File: src/rtl/mux_nch_seq.sv
// mux_nch_seq: registered N-channel mux, manual select or auto-scan, valid/ready out.
// Define MUX_NCH_SEQ_PARITY_EN to add the registered even-parity output y_par.
module mux_nch_seq #(
  parameter  int N_CH    = 8,
  parameter  int DATA_W  = 4,
  parameter  int DWELL_W = 8,
  localparam int SEL_W   = $clog2(N_CH)
) (
  input  logic                   clk,
  input  logic                   rst_n,
  input  logic [N_CH*DATA_W-1:0] i,
  input  logic [SEL_W-1:0]       s,
  input  logic                   mode,
  input  logic [DWELL_W-1:0]     dwell,
  input  logic                   en,
  output logic [DATA_W-1:0]      y,
  output logic [SEL_W-1:0]       y_ch,
  output logic                   y_valid,
  input  logic                   y_ready,
`ifdef MUX_NCH_SEQ_PARITY_EN
  output logic                   y_par,
`endif
  output logic                   sel_err
);

  typedef enum logic [1:0] {
    IDLE,
    MANUAL,
    SCAN
  } state_t;

  localparam logic [SEL_W-1:0] LAST = SEL_W'(N_CH - 1);

  state_t             state_q, state_d;
  logic [SEL_W-1:0]   ptr_q, ptr_d;
  logic [DWELL_W-1:0] cnt_q, cnt_d;
  logic [DATA_W-1:0]  y_q, y_d;
  logic [SEL_W-1:0]   ych_q, ych_d;
  logic               vld_q, vld_d;
  logic               err_q, err_d;
  logic               src_q, src_d;
  logic               xfer, slot_free, load;
  logic               s_oor, oor;
  logic [SEL_W-1:0]   sel;
  logic [DATA_W-1:0]  chan, ld_data;

  // Selects beyond the last channel only exist when N_CH is not a power of two.
  if (N_CH < (1 << SEL_W)) begin : g_oor
    assign s_oor = (s > LAST);
  end else begin : g_no_oor
    assign s_oor = 1'b0;
  end

  // Channel mux; an out-of-range select yields zero.
  always_comb begin
    chan = '0;
    for (int k = 0; k < N_CH; k++) begin
      if (sel == SEL_W'(k)) chan = i[k*DATA_W +: DATA_W];
    end
  end

  // Next state, scan pointer advance and output-slot load decision.
  always_comb begin
    state_d = IDLE;
    if (en) state_d = mode ? SCAN : MANUAL;
    xfer      = vld_q & y_ready;
    slot_free = !vld_q | y_ready;
    ptr_d = ptr_q;
    cnt_d = cnt_q;
    if (xfer && src_q) begin
      if (cnt_q >= dwell) begin
        cnt_d = '0;
        ptr_d = (ptr_q == LAST) ? '0 : ptr_q + SEL_W'(1);
      end else begin
        cnt_d = cnt_q + DWELL_W'(1);
      end
    end
    if (state_d == SCAN && state_q != SCAN) begin
      ptr_d = '0;
      cnt_d = '0;
    end
    load    = slot_free && (state_d != IDLE);
    sel     = (state_d == SCAN) ? ptr_d : s;
    oor     = (state_d == MANUAL) && s_oor;
    ld_data = oor ? '0 : chan;
    y_d   = load ? ld_data : y_q;
    ych_d = load ? sel : ych_q;
    err_d = load ? oor : err_q;
    src_d = load ? (state_d == SCAN) : src_q;
    vld_d = load ? 1'b1 : (xfer ? 1'b0 : vld_q);
  end

  // All state and registered outputs.
  always_ff @(posedge clk or negedge rst_n) begin
    if (!rst_n) begin
      state_q <= IDLE;
      ptr_q   <= '0;
      cnt_q   <= '0;
      y_q     <= '0;
      ych_q   <= '0;
      vld_q   <= 1'b0;
      err_q   <= 1'b0;
      src_q   <= 1'b0;
    end else begin
      state_q <= state_d;
      ptr_q   <= ptr_d;
      cnt_q   <= cnt_d;
      y_q     <= y_d;
      ych_q   <= ych_d;
      vld_q   <= vld_d;
      err_q   <= err_d;
      src_q   <= src_d;
    end
  end

`ifdef MUX_NCH_SEQ_PARITY_EN
  logic par_q;

  // Parity tracks y; zero data on out-of-range loads gives zero parity.
  always_ff @(posedge clk or negedge rst_n) begin
    if (!rst_n) par_q <= 1'b0;
    else if (load) par_q <= ^ld_data;
  end

  assign y_par = par_q;
`endif

  assign y       = y_q;
  assign y_ch    = ych_q;
  assign y_valid = vld_q;
  assign sel_err = err_q;

endmodule

File: config.mk
export PLATFORM = ihp-sg13g2
export DESIGN_NAME = mux_nch_seq
export DESIGN_NICKNAME = d
export VERILOG_FILES = /design/src/rtl/mux_nch_seq.sv
export SDC_FILE = /design/constraint.sdc
export NUM_CORES = 1
export LEC_CHECK = 0
export BUFFER_PORTS_ARGS = -buffer_cell sg13g2_buf_1
export CAP_MARGIN = 10
export CORE_MARGIN = 20
export CORE_UTILIZATION = 53
export CTS_BUF_LIST = sg13g2_buf_8
export DETAILED_ROUTE_END_ITERATION = 8
export HOLD_SLACK_MARGIN = 0.15
export PLACE_DENSITY = 0.94
export SKIP_LAST_GASP = 1
export SLEW_MARGIN = 5
export SYNTH_ARGS = -nofsm -noshare
export SYNTH_HDL_FRONTEND = slang
export SYNTH_SLANG_ARGS = --single-unit
File: constraint.sdc
create_clock -name clk -period 2.4 [get_ports clk]
set_clock_uncertainty 0.05 [all_clocks]
set_input_delay 0.12 -clock clk [delete_from_list [all_inputs] [get_ports clk]]
set_output_delay 0.12 -clock clk [all_outputs]
set_load 0.005 [all_outputs]
File: ihp-sg13g2_excerpts/config.mk
# Excerpt of ihp-sg13g2/config.mk
# A value set with ?= is a default, which the design's own settings replace.
export DONT_USE_CELLS += \
sg13g2_lgcp_1 \
sg13g2_sighold \
sg13g2_slgcp_1 \
sg13g2_dfrbp_2
export CORE_MARGIN ?= 17.5
export PLACE_DENSITY ?= 0.65
export MIN_ROUTING_LAYER    ?= Metal2
export MAX_ROUTING_LAYER    ?= Metal5
File: ihp-sg13g2_excerpts/tech.lef
# Excerpt of ihp-sg13g2/lef/sg13g2_tech.lef
LAYER Metal2
  TYPE ROUTING ;
  DIRECTION VERTICAL ;
  PITCH 0.48 ;
  WIDTH 0.20 ;
END Metal2
LAYER Metal3
  TYPE ROUTING ;
  DIRECTION HORIZONTAL ;
  PITCH 0.42 ;
  WIDTH 0.20 ;
END Metal3
LAYER Metal4
  TYPE ROUTING ;
  DIRECTION VERTICAL ;
  PITCH 0.48 ;
  WIDTH 0.20 ;
END Metal4
LAYER Metal5
  TYPE ROUTING ;
  DIRECTION HORIZONTAL ;
  PITCH 0.42 ;
  WIDTH 0.20 ;
END Metal5
# Excerpt of ihp-sg13g2/lef/sg13g2_stdcell.lef
SITE CoreSite
  CLASS CORE ;
  SIZE 0.48 BY 3.78 ;
END CoreSite
File: ihp-sg13g2_excerpts/setRC.tcl
# Excerpt of ihp-sg13g2/setRC.tcl
# kohm/um and pF/um, for estimates until the routed wires are extracted.
set_layer_rc -layer Metal2 -resistance 2.53519E-03 -capacitance 1.69121E-04
set_layer_rc -layer Metal3 -resistance 1.54329E-03 -capacitance 1.82832E-04
set_layer_rc -layer Metal4 -resistance 6.31424E-04 -capacitance 1.66454E-04
set_layer_rc -layer Metal5 -resistance 6.84051E-04 -capacitance 8.57431E-05
set_wire_rc -signal -resistance 2.07259E-03 -capacitance 1.73072E-04
set_wire_rc -clock -resistance 2.48603E-03 -capacitance 1.44812E-04
File: ihp-sg13g2_excerpts/cells.lib
/* Parts of the Liberty data used for synthesis and timing (excerpt, values as in the source).
   Cells: for some kinds of gate, the type with the most total area after synthesis of the first
   run. Some cells of the worst setup path after synthesis of the first run are included. Delay
   tables are given for some arcs of that path. Of an arc's conditions, only those that set its
   delay on the path are kept. Everything else is left out. */
/* ihp-sg13g2/lib/sg13g2_stdcell_typ_1p20V_25C.lib */
library (sg13g2_stdcell_typ_1p20V_25C) {
  delay_model : table_lookup;
  capacitive_load_unit (1,pf);
  leakage_power_unit : "1pW";
  time_unit : "1ns";
  voltage_unit : "1V";
  nom_temperature : 25;
  nom_voltage : 1.2;
  operating_conditions (sg13g2_stdcell_typ_1p20V_25C) {
    process : 1;
    temperature : 25;
    voltage : 1.2;
  }
  lu_table_template (TIMING_DELAY_7x7ds1) {
    variable_1 : input_net_transition;
    variable_2 : total_output_net_capacitance;
  }
  cell (sg13g2_dfrbpq_1) {
    area : 48.9888;
    cell_leakage_power : 510.516;
    pin (Q) {
      direction : "output";
      function : "IQ";
    }
    pin (CLK) {
      direction : "input";
      capacitance : 0.00276968;
    }
    pin (D) {
      direction : "input";
      capacitance : 0.00141962;
    }
    pin (RESET_B) {
      direction : "input";
      capacitance : 0.00508666;
    }
    ff (IQ,IQN) {
      clear : "RESET_B'";
      clocked_on : "CLK";
      next_state : "D";
    }
  }
  cell (sg13g2_mux2_1) {
    area : 18.144;
    pin (X) {
      direction : "output";
      function : "(!S*A0)+(S*A1)";
      timing () {
        related_pin : "S";
        timing_sense : positive_unate;
        timing_type : combinational;
        when : "(!A0 * A1)";
        cell_rise (TIMING_DELAY_7x7ds1) {
          index_1 ("0.0186, 0.0966, 0.174, 0.3294, 0.6408, 1.263, 2.5074");
          index_2 ("0.001, 0.0234, 0.039, 0.0648, 0.108, 0.18, 0.3");
          values ( \
            "0.0808728, 0.150152, 0.193838, 0.265669, 0.385407, 0.584785, 0.916762", \
            "0.113414, 0.183284, 0.227079, 0.298858, 0.418772, 0.617998, 0.949924", \
            "0.136715, 0.207691, 0.251577, 0.32345, 0.443238, 0.642549, 0.974643", \
            "0.171314, 0.244714, 0.288712, 0.360701, 0.480434, 0.679789, 1.01169", \
            "0.219989, 0.299167, 0.343024, 0.41516, 0.53493, 0.734569, 1.06642", \
            "0.282658, 0.373902, 0.418993, 0.490737, 0.610973, 0.810027, 1.14211", \
            "0.36298, 0.472968, 0.520724, 0.594256, 0.714521, 0.914576, 1.24661" \
          );
        }
      }
    }
    pin (A0) {
      direction : "input";
      capacitance : 0.00278055;
    }
    pin (A1) {
      direction : "input";
      capacitance : 0.00288461;
    }
    pin (S) {
      direction : "input";
      capacitance : 0.00505031;
    }
  }
  cell (sg13g2_mux4_1) {
    area : 38.1024;
    cell_leakage_power : 464.975;
    pin (X) {
      direction : "output";
      function : "(A0*(!S0*!S1))+(A1*(S0*!S1))+(A2*(!S0*S1))+(A3*(S0*S1))";
    }
    pin (A0) {
      direction : "input";
      capacitance : 0.0027824;
    }
    pin (A1) {
      direction : "input";
      capacitance : 0.00275974;
    }
    pin (A2) {
      direction : "input";
      capacitance : 0.00278105;
    }
    pin (A3) {
      direction : "input";
      capacitance : 0.00284281;
    }
    pin (S0) {
      direction : "input";
      capacitance : 0.00824878;
    }
    pin (S1) {
      direction : "input";
      capacitance : 0.00501805;
    }
  }
  cell (sg13g2_nand2_1) {
    area : 7.2576;
    cell_leakage_power : 81.2456;
    pin (Y) {
      direction : "output";
      function : "!(A*B)";
    }
    pin (A) {
      direction : "input";
      capacitance : 0.00288593;
    }
    pin (B) {
      direction : "input";
      capacitance : 0.00297812;
    }
  }
  cell (sg13g2_nand3b_1) {
    area : 12.7008;
    pin (Y) {
      direction : "output";
      function : "!(!A_N*B*C)";
      timing () {
        related_pin : "B";
        timing_sense : negative_unate;
        timing_type : combinational;
        cell_fall (TIMING_DELAY_7x7ds1) {
          index_1 ("0.0186, 0.0966, 0.174, 0.3294, 0.6408, 1.263, 2.5074");
          index_2 ("0.001, 0.0234, 0.039, 0.0648, 0.108, 0.18, 0.3");
          values ( \
            "0.0562315, 0.19242, 0.285745, 0.439816, 0.697499, 1.12695, 1.84265", \
            "0.0810279, 0.225939, 0.319727, 0.47418, 0.73225, 1.16213, 1.87851", \
            "0.0980159, 0.25704, 0.352557, 0.507577, 0.765987, 1.19567, 1.91296", \
            "0.121287, 0.31072, 0.413477, 0.572987, 0.832639, 1.26295, 1.97972", \
            "0.153734, 0.397579, 0.516569, 0.692803, 0.964421, 1.39853, 2.11516", \
            "0.200712, 0.527741, 0.677613, 0.888549, 1.195, 1.65775, 2.38904", \
            "0.271947, 0.712413, 0.913553, 1.18291, 1.56147, 2.09513, 2.89043" \
          );
        }
      }
    }
    pin (A_N) {
      direction : "input";
      capacitance : 0.00222256;
    }
    pin (B) {
      direction : "input";
      capacitance : 0.00297309;
    }
    pin (C) {
      direction : "input";
      capacitance : 0.00298984;
    }
  }
  cell (sg13g2_nor2_1) {
    area : 7.2576;
    cell_leakage_power : 82.9235;
    pin (Y) {
      direction : "output";
      function : "!(A+B)";
    }
    pin (A) {
      direction : "input";
      capacitance : 0.00304068;
    }
    pin (B) {
      direction : "input";
      capacitance : 0.00291906;
    }
  }
  cell (sg13g2_o21ai_1) {
    area : 9.072;
    cell_leakage_power : 126.64;
    pin (Y) {
      direction : "output";
      function : "!((A1+A2)*B1)";
    }
    pin (A1) {
      direction : "input";
      capacitance : 0.00337155;
    }
    pin (A2) {
      direction : "input";
      capacitance : 0.0033406;
    }
    pin (B1) {
      direction : "input";
      capacitance : 0.00320963;
    }
  }
}
## Cells and area after synthesis of the first run, for the excerpt's cell types

Cells by type:

| cell type | count | area (µm²) |
|---|---|---|
| dfrbpq_1 | 22 | 1077.8 |
| mux4_1 | 6 | 228.6 |
| nor2_1 | 15 | 108.9 |
| o21ai_1 | 12 | 108.9 |
| nand2_1 | 14 | 101.6 |
| mux2_1 | 3 | 54.4 |
| nand3b_1 | 1 | 12.7 |
| types not in the excerpt (23) | 94 | 950.5 |
| total | 167 | 2643.4 |

## Cell delays on the worst setup path before layout of the first run

Ideal clock, no wire load.

| launch | value |
|---|---|
| path type | reg-to-reg |
| clock arrival at the launching flip-flop | 0.0000 ns |

Arc by arc:

| cell type | timing arc | edges | input slew (ns) | output load (pF) | cell delay (ns) | arrival at the output (ns) |
|---|---|---|---|---|---|---|
| dfrbpq_1 | CLK to Q | rise to rise | 0.0000 | 0.0240 | 0.2142 | 0.2142 |
| nor2b_1 | A to Y | rise to fall | 0.1057 | 0.0061 | 0.0624 | 0.2766 |
| a221oi_1 | B1 to Y | fall to rise | 0.0425 | 0.0029 | 0.1211 | 0.3977 |
| a221oi_1 | A1 to Y | rise to fall | 0.1073 | 0.0033 | 0.1018 | 0.4995 |
| o21ai_1 | A1 to Y | fall to rise | 0.0809 | 0.0139 | 0.1819 | 0.6814 |
| buf_2 | A to X | rise to rise | 0.1752 | 0.0299 | 0.1639 | 0.8453 |
| nand4_1 | D to Y | rise to fall | 0.0750 | 0.0051 | 0.1344 | 0.9797 |
| xnor2_1 | B to Y | fall to fall | 0.1035 | 0.0051 | 0.1231 | 1.1028 |
| a22oi_1 | B1 to Y | fall to rise | 0.0523 | 0.0162 | 0.1614 | 1.2643 |
| mux2_1 | S to X | rise to rise | 0.1747 | 0.0031 | 0.1435 | 1.4077 |
| nand3b_1 | B to Y | rise to fall | 0.0314 | 0.0029 | 0.0720 | 1.4797 |
| a22oi_1 | B1 to Y | fall to rise | 0.0550 | 0.0014 | 0.0738 | 1.5535 |

| end of the path | value |
|---|---|
| arrival time | 1.5535 ns |
| data required time | 2.2220 ns |
| setup slack | 0.6685 ns |

==> flow_metrics.env, run 1 <==
export IMPL_use_metal4=0.001566
export IMPL_fmax_mhz=450.9
export IMPL_place_congestion=0.6303
export IMPL_ant_nets=0
export IMPL_ys_ff_latch=22
export IMPL_power_leakage_uw=0.09893
export IMPL_use_metal2=0.1687
export IMPL_port_buffers=55
export IMPL_crit_family="compound AO/OA/AOI/OAI gates"
export IMPL_p_per_area_nw_per_um2=285.5
export IMPL_insertion_delay_ps=140
export IMPL_clk_pin_slew_ps=30
export IMPL_grt_max_degree=9
export IMPL_setup_worst_path_class="flip-flop to flip-flop"
export IMPL_drc=0
export IMPL_synthToLayoutAreaGrowth_pct=22.10
export IMPL_tightest_slew_ps=348.9
export IMPL_fillerInstances=216
export IMPL_cts_tree="built"
export IMPL_critical_path_max_stage_delay_ps=310
export IMPL_drv_fanout=0
export IMPL_crit_slowest_cell="buf_1"
export IMPL_multiInputGateArea_um2=1446
export IMPL_clock_sinks=22
export IMPL_grt_usage=0.06535
export IMPL_cp_required_ps=2370
export IMPL_ir_drop_mv=1.159
export IMPL_synth_warnings=1
export IMPL_arrival_ps=2180
export IMPL_cts_resized=0
export IMPL_first_pass_iters=4
export IMPL_postSynthAreaPerCell_um2=15.83
export IMPL_die_y_um=110.6
export IMPL_vias=1416
export IMPL_num_antenna_cells=0
export IMPL_antenna_found_initial=0
export IMPL_slew_violations=0
export IMPL_synthCells=167
export IMPL_worst_slack_ps=182.0
export IMPL_syn_area_um2=2644
export IMPL_crit_cells=11
export IMPL_rsz0062_at_grt="false"
export IMPL_grt_pass1_vias=1450
export IMPL_wl_per_cell_um=24.85
export IMPL_nets=284
export IMPL_clockRootBuffer="buf_8"
export IMPL_hold_path_class="primary input to asynchronous set/reset pin"
export IMPL_crit_path_end_kind="flip-flop"
export IMPL_post_route_period_util=0.9242
export IMPL_maxSlewHeadroom=0.8608
export IMPL_crit_chain="nor2b_1 -> a221oi_1 -> a221oi_1 -> o21ai_1 -> buf_1 -> and4_1 -> nor3_1 -> buf_1 -> mux4_1 -> a22oi_1 -> o21ai_1"
export IMPL_vias_per_cell=6.000
export IMPL_metal3_usage=0.1002
export IMPL_setup_viol=0
export IMPL_maxCapViolCount=0
export IMPL_grt_overflow=0
export IMPL_dp_hpwl_um=4834
export IMPL_regArea_um2=1078
export IMPL_grt_pass1_wl_um=9021
export IMPL_std_cell_rows=17
export IMPL_syn_num_nets=215
export IMPL_drt_wl_total_um=5865
export IMPL_hold_viol=0
export IMPL_ios=57
export IMPL_ys_seq_area_frac=0.4077
export IMPL_clock_path_buffers=2
export IMPL_worst_path_buf_inv=2
export IMPL_status="completed"
export IMPL_drive_gt1_frac=0.02542
export IMPL_fin_util=0.7168
export IMPL_ys_flop_type="dfrbpq_1"
export IMPL_start_util=0.5870
export IMPL_tns_ps=0
export IMPL_cts_buffers=5
export IMPL_ctsHtreeMaxLevel=2
export IMPL_core_um2=4503
export IMPL_critPathMaxFanout=8
export IMPL_rr_worst_depth=11
export IMPL_total_power_uw=921.6
export IMPL_yosysUniqueCellTypes=30
export IMPL_die_x_um=110.6
export IMPL_min_period_ps=2218
export IMPL_pre_cts_slack_ps=158.5
export IMPL_dieArea_um2=12240
export IMPL_drt_iter0_markers=88
export IMPL_busiest_layer="Metal2"
export IMPL_n_tap_cell=0
export IMPL_startpoint_type="flip-flop"
final cells by class:
type	count	area share
clock inverters	2	0.003373
flip-flops and latches	22	0.3339
repair buffers	68	0.1585
clock buffers	5	0.03654
multi-input cells	128	0.4480
inverters	10	0.01743
tie cells	1	0.002248
cell usage in the layout, fill, tap and decap left out:
master	count
nand2b_1	9
and4_1	4
nor4_1	1
a21o_1	1
xor2_1	5
tielo	1
nand3_1	7
buf_1	66
o21ai_1	12
dfrbpq_1	22
nor3_1	3
xnor2_1	4
and2_1	7
mux2_1	3
buf_8	5
a22oi_1	6
inv_2	1
nor2_1	15
or2_1	1
nand2_1	14
a21oi_1	8
nand4_1	4
and3_1	3
a221oi_1	4
dlygate4sd3_1	2
nand3b_1	1
mux4_1	6
or4_1	1
nor2b_1	9
inv_1	11
registers in the layout, summed over array words and instances, names as in the netlist:
| name | cells |
|---|---|
| state_q | 2 |
| src_q | 1 |
| y_valid | 1 |
| y | 4 |
| ptr_q | 3 |
| cnt_q | 8 |
| y_ch | 3 |
final timing paths:
check                           slack (ps)  endpoint      from
min in group clk                       180   y_valid        en
max in group asynchronous             1630  cnt_q[3]     rst_n
worst max-delay path                   180      y[2]  cnt_q[0]
worst min-delay path                   160  ptr_q[1]     rst_n
worst min register to register         240   y_ch[2]   y_ch[2]
worst max register to register         180      y[2]  cnt_q[0]
kinds of logic (layout without fill, tap and decap cells):
family	Yosys count	in the layout	synth area share
and+or+nand+nor	79	79	0.2704
xor gates and xnor gates	9	9	0.04942
DFF	22	22	0.4077
muxes	9	9	0.1071
other	1	1	0.002746
buffers and inverters	16	85	0.04256
AOI/OAI and AO/OA	31	31	0.1200
metrics by stage:
stage               hold slack (ps)  std cells  area (um^2)
finish                        155.5        236         3228
CTS                           150.2        233         3206
floorplan                     122.8        167         2644
detailed placement            228.3        224         3045
global route                  154.5        236         3228
global placement              222.1        224         3045
worst register-to-register path: cells and delay by family, from the launching register on:
family / cells / stage delay (ps)
muxes: 1 / 290
DFF: 1 / 230
AOI/OAI and AO/OA: 5 / 660
and+or+nand+nor: 3 / 430
buffers and inverters: 2 / 430
timing repair:
item	CTS	global route
setup buffers	0	3
endpoints found under the hold margin	1	0
endpoints found under the setup margin	0	2
hold buffers	2	0
cells in the mapped netlist (5+ instances only):
cell type,number,area share
mux4_1,6,0.086
a21oi_1,8,0.027
and2_1,7,0.024
nand3_1,7,0.024
nand2b_1,9,0.031
xor2_1,5,0.027
a22oi_1,6,0.025
o21ai_1,12,0.041
nor2_1,15,0.041
nor2b_1,9,0.031
nand2_1,14,0.038
inv_1,9,0.019
dfrbpq_1,22,0.41
per-layer routing:
| metal | vias up | wire length (um) |
|---|---|---|
| Metal3 | 37 | 2617 |
| Metal5 | - | 0 |
| Metal4 | 0 | 154 |
| Metal1 | 754 | - |
| Metal2 | 625 | 3093 |
power by group:
group / internal (uW) / switching, uW
clock: 156 / 90.2
sequential: 534 / 15.8
combinational: 62.9 / 62.6
(Power assumes the default switching activity.)
==> run 2: changes to the inputs <==
--- a/config.mk
+++ b/config.mk
@@ -5,6 +5,7 @@
 export SDC_FILE = /design/constraint.sdc
 export NUM_CORES = 1
 export LEC_CHECK = 0
+export ABC_AREA = 1
 export BUFFER_PORTS_ARGS = -buffer_cell sg13g2_buf_1
 export CAP_MARGIN = 10
 export CORE_MARGIN = 20
@@ -12,7 +13,8 @@
 export CTS_BUF_LIST = sg13g2_buf_8
 export DETAILED_ROUTE_END_ITERATION = 8
 export HOLD_SLACK_MARGIN = 0.15
-export PLACE_DENSITY = 0.94
+export PLACE_DENSITY = 0.93
+export SKIP_CTS_REPAIR_TIMING = 1
 export SKIP_LAST_GASP = 1
 export SLEW_MARGIN = 5
 export SYNTH_ARGS = -nofsm -noshare
==> flow_metrics.env, run 2 <==
export IMPL_clock_sinks=22
export IMPL_ys_ff_latch=22
export IMPL_regMostFlops="cnt_q"
export IMPL_clock_path_buffers=2
export IMPL_core_um2=4801
export IMPL_ff2ff_setup_slack_ps=470
export IMPL_maxCapViolCount=0
export IMPL_largest_register_ffs=8
export IMPL_hold_viol=0
export IMPL_fin_area_um2=3250
export IMPL_synth_warnings=1
export IMPL_slew_violations=0
export IMPL_metal3_usage=0.1025
export IMPL_setup_viol=0
export IMPL_tns_ps=0
export IMPL_drc=0
export IMPL_vias=1511
export IMPL_maxSlewHeadroom=0.9110
export IMPL_drv_fanout=0
export IMPL_use_metal2=0.1639
export IMPL_hold_path_class="primary input to flip-flop"
export IMPL_syn_area_um2=2685
export IMPL_synth_largest_area_cell="dfrbpq_1"
export IMPL_startpoint_type="flip-flop"
export IMPL_status="completed"
export IMPL_arrival_ps=1900
export IMPL_seqPwrFrac=0.594
export IMPL_drt_iter0_markers=72
export IMPL_clk_pin_slew_ps=30
export IMPL_critPathMaxFanout=7
export IMPL_drive_gt1_frac=0.09124
export IMPL_grt_max_degree=9
export IMPL_antenna_found_initial=0
export IMPL_grt_usage=0.06470
export IMPL_ctsHtreeMaxLevel=2
export IMPL_first_pass_iters=4
export IMPL_die_y_um=111.2
export IMPL_die_x_um=111.2
export IMPL_yosysMostFrequentCell="nand3_1"
export IMPL_postSynthAreaPerCell_um2=13.04
export IMPL_place_congestion=0.6096
export IMPL_crit_path_end_kind="flip-flop"
export IMPL_synth_area_leaders="dfrbpq_1 (40%), nand3_1 (13%), nand2_1 (10%)"
export IMPL_post_route_period_util=0.8026
export IMPL_dp_hpwl_um=4673
export IMPL_final_common_cell="buf_1"
export IMPL_ys_flop_type="dfrbpq_1"
export IMPL_syn_num_nets=254
export IMPL_internal_power_uw=772.5
export IMPL_vias_per_cell=5.515
export IMPL_min_period_ps=1926
export IMPL_layout_common_cells="buf_1 (63), nand3_1 (39), nand2_1 (38), nor2_1 (24), dfrbpq_1 (22)"
export IMPL_fmax_mhz=519.2
export IMPL_placed_area_um2=3088
export IMPL_yosysUniqueCellTypes=29
export IMPL_port_buffers=55
export IMPL_synthCells=206
export IMPL_ir_drop_mv=1.945
export IMPL_p_switching_uw=188.2
export IMPL_wl_per_cell_um=20.14
export IMPL_grt_pass1_wl_um=8827
export IMPL_insertion_delay_ps=140
export IMPL_dieArea_um2=12360
export IMPL_n_tap_cell=0
export IMPL_synthToLayoutAreaGrowth_pct=21.01
export IMPL_p_per_area_nw_per_um2=295.7
export IMPL_total_power_uw=960.8
export IMPL_power_leakage_uw=0.1126
export IMPL_busiest_layer="Metal2"
export IMPL_tightest_slew_ps=223.1
export IMPL_std_cell_rows=18
export IMPL_ant_nets=0
export IMPL_num_antenna_cells=0
export IMPL_synth_common_cells="nand3_1 (39), nand2_1 (38), nor2_1 (24), dfrbpq_1 (22), inv_1 (17)"
export IMPL_drt_wl_total_um=5517
export IMPL_grt_overflow=0
export IMPL_netSwitchingFraction=0.1958
export IMPL_cts_buffers=5
export IMPL_yosysTopAreaCellShare=0.4014
export IMPL_clkPwrFrac=0.258
export IMPL_combPwrFrac=0.149
export IMPL_use_metal4=0.0003931
export IMPL_grt_pass1_vias=1506
export IMPL_nets=322
export IMPL_ios=57
export IMPL_cts_tree="built"
export IMPL_clockRootBuffer="buf_8"
export IMPL_start_util=0.5593
export IMPL_cp_required_ps=2370
export IMPL_setup_worst_path_class="flip-flop to flip-flop"
export IMPL_ys_seq_area_frac=0.4014
export IMPL_rsz0062_at_grt="false"
-- run 2: power by group through the flow --
stage	combinational [uW]	clock, uW	sequential (uW)
2_1_floorplan	88.5	0	572
3_3_place_gp	139	0	574
3_5_place_dp	142	0	575
4_1_cts	142	255	571
5_1_grt	160	270	574
6_report	143	247	570
-- run 2: path summary, 6_finish.rpt --
| path | endpoint | cells past startpoint | startpoint |
|---|---|---|---|
| worst min-delay path | y_valid | 3 | en |
| worst max register to register | y[0] | 20 | cnt_q[2] |
| min in group asynchronous | y[2] | 1 | rst_n |
| worst min register to register | y[2] | 2 | y[2] |
| worst max-delay path | y[0] | 20 | cnt_q[2] |
| max in group asynchronous | state_q[1] | 3 | rst_n |
-- run 2: per-layer routing --
layer   vias up  wire length, um
Metal1      828                -
Metal2      646             2679
Metal4        0              222
Metal3       37             2615
Metal5        -                0
-- run 2: layout make-up --
cell class | instances | area, um^2
multi-input combinational | 158 | 1417
timing repair buffer | 65 | 489.9
fill | 257 | 1551
inverter | 21 | 128.8
clock inverter | 2 | 10.89
tie | 1 | 7.258
sequential | 22 | 1078
clock buffer | 5 | 117.9
-- run 2: metrics by stage --
stage	setup slack [ps]	instances	hold WS (ps)	utilization
CTS	488.9	272	51.48	0.6701
floorplan	832.9	206	125.9	-
global route	272.7	274	158.5	0.6769
global placement	601.4	265	200.0	0.6432
finish	473.8	274	141.4	0.6769
detailed placement	498.7	265	204.0	0.6432
-- run 2: worst max-delay path: stages, from the launching register on --
cell and delay, ps:
dfrbpq_1 210, xnor2_1 100, nand3_1 100, nand2_1 50, nand2_2 50, nand2_2 30
nand2_2 40, nand2_2 40, nand3_1 120, nor2_1 110, nand2_2 80, nand2_1 60
nand2_1 70, nand2_1 50, nand2_2 90, buf_1 140, buf_1 140, nand3_1 50
nand2_1 60, nor3_2 90, a21oi_1 60
-- run 2: cell families after synthesis --
logic type	share of synthesized area
flip-flops	0.4014
AND/OR/NAND/NOR	0.4453
buffers and inverters	0.06825
XOR/XNOR	0.01622
AO/OA/AOI/OAI	0.05943
other	0.002703
multiplexers	0.006757
==> run 3: changes to the inputs <==
==> constraint.sdc (replaced) <==
create_clock -name clk -period 2 [get_ports clk]
set_clock_uncertainty 0.05 [all_clocks]
set_input_delay 0.1 -clock clk [delete_from_list [all_inputs] [get_ports clk]]
set_output_delay 0.1 -clock clk [all_outputs]
set_load 0.005 [all_outputs]
==> flow_metrics.env, run 3 (synthesis results as in run 2) <==
export IMPL_drt_wl_total_um=5928
export IMPL_layout_common_cells="buf_1 (62), nand3_1 (39), nand2_1 (38), nor2_1 (24), dfrbpq_1 (22)"
export IMPL_dieArea_um2=12360
export IMPL_clk_pin_slew_ps=30
export IMPL_ios=57
export IMPL_crit_chain="inv_2 -> o21ai_1 -> nor2_1 -> nand2_1 -> nand2_2 -> nand2_2 -> nand2_2 -> nand2_2 -> nand3_1 -> nor2_1 -> nand2_2 -> nand2_1 -> nand2_1 -> nand2_1 -> nand2_2 -> buf_2 -> nand3_1 -> nand2_1 -> nor2_1 -> nand2_1 -> nand2_1 -> nand2_1"
export IMPL_fillerInstances=254
export IMPL_place_congestion=0.6021
export IMPL_vias_per_cell=5.507
export IMPL_final_common_cell="buf_1"
export IMPL_setup_worst_path_class="flip-flop to flip-flop"
export IMPL_regMostFlops="cnt_q"
export IMPL_synthToLayoutAreaGrowth_pct=23.24
export IMPL_grt_usage=0.06689
export IMPL_min_period_ps=1845
export IMPL_std_cell_rows=18
export IMPL_cts_tree="built"
export IMPL_drc=0
export IMPL_fmax_mhz=541.9
export IMPL_reg2reg_from="cnt_q[4]"
export IMPL_maxCapViolCount=0
export IMPL_vias=1531
export IMPL_die_y_um=111.2
export IMPL_hp_start="en"
export IMPL_critical_path_max_stage_delay_ps=210
export IMPL_crit_top_cell="nand2_1"
export IMPL_p_per_area_nw_per_um2=352.1
export IMPL_largest_register_ffs=8
export IMPL_antenna_found_initial=0
export IMPL_clockRootBuffer="buf_8"
export IMPL_nets=326
export IMPL_crit_slowest_cell="dfrbpq_1"
export IMPL_drv_fanout=0
export IMPL_arrival_ps=1820
export IMPL_n_tap_cell=0
export IMPL_clock_path_buffers=2
export IMPL_maxSlewHeadroom=0.9065
export IMPL_port_buffers=55
export IMPL_hold_path_class="primary input to flip-flop"
export IMPL_status="completed"
export IMPL_startpoint_type="flip-flop"
export IMPL_crit_family="simple AND/OR/NAND/NOR gates"
export IMPL_ctsHtreeMaxLevel=2
export IMPL_critPathMaxFanout=7
export IMPL_fin_util=0.6893
export IMPL_grt_pass1_wl_um=9115
export IMPL_post_route_period_util=0.9227
export IMPL_die_x_um=111.2
export IMPL_worst_path_buf_inv=2
export IMPL_total_power_uw=1165
export IMPL_ff2ff_setup_slack_ps=150
export IMPL_wl_per_cell_um=21.32
export IMPL_grt_pass1_vias=1502
export IMPL_first_pass_iters=4
export IMPL_tightest_slew_ps=234.4
export IMPL_slew_violations=0
export IMPL_grt_max_degree=9
export IMPL_clock_sinks=22
export IMPL_worst_slack_ps=154.5
export IMPL_start_util=0.5593
export IMPL_drt_iter0_markers=91
export IMPL_ant_nets=0
export IMPL_insertion_delay_ps=140
export IMPL_cp_required_ps=1980
export IMPL_crit_path_end_kind="flip-flop"
export IMPL_grt_overflow=0
export IMPL_power_leakage_uw=0.1097
export IMPL_num_antenna_cells=0
export IMPL_cts_buffers=5
export IMPL_drive_gt1_frac=0.09712
export IMPL_dp_hpwl_um=4795
export IMPL_hold_viol=0
export IMPL_crit_start="cnt_q[4]"
export IMPL_core_um2=4801
export IMPL_ir_drop_mv=4.211
export IMPL_pre_cts_slack_ps=161.0
export IMPL_setup_viol=0
export IMPL_placed_cells=265
export IMPL_stdcell_count=278
## run 3: cell types whose count changed in the layout (fill, tap and decap cells not counted)
cell and delta:
dlygate4sd3_1 +3, buf_2 +2, buf_1 -1
## run 3: area by class of cell
cell class / instances / area, um^2 / share of cell area
Tie cell: 1 / 7.258 / 0.002193
Sequential cell: 22 / 1078 / 0.3257
Clock inverter: 2 / 10.89 / 0.003289
Timing Repair Buffer: 69 / 549.8 / 0.1661
Clock buffer: 5 / 117.9 / 0.03564
Inverter: 21 / 128.8 / 0.03893
Multi-Input combinational cell: 158 / 1417 / 0.4282
## run 3: path summary, 6_finish.rpt
kind / endpoint / depth (start not counted)
worst min-delay path: src_q / 3
worst max-delay path: y[1] / 22
worst max register to register: y[1] / 22
min in group asynchronous: y[2] / 2
max in group asynchronous: ptr_q[2] / 4
worst min register to register: y[1] / 2
## run 3: stage by stage
stage | instance area (um^2) | hold WS, ps | TNS [ps]
2_1_floorplan | 2685 | 105.9 | 0
3_3_place_gp | 3088 | 181.1 | 0
3_5_place_dp | 3088 | 182.0 | 0
4_1_cts | 3217 | 26.00 | 0
5_1_grt | 3309 | 174.0 | -9.319
6_report | 3309 | 156.1 | 0
## run 3: worst min-delay path: cells and delay by family
kind / cells / cell delay, ps
compound gates: 1 / 70
buf+inv: 1 / 60
simple gates: 1 / 80
## run 3: power by group
| part | switching, uW | internal, uW | total, uW |
|---|---|---|---|
| clock network | 115 | 187 | 303 |
| logic | 96.5 | 80.8 | 177 |
| registers | 22.3 | 663 | 685 |
## run 3: layer usage
| layer | routed length, um | global-route usage | part of all wire |
|---|---|---|---|
| Metal5 | 8 | 0 | 0.0013 |
| Metal2 | 3091 | 0.1663 | 0.52 |
| Metal4 | 184 | 0 | 0.031 |
| Metal3 | 2644 | 0.1086 | 0.45 |
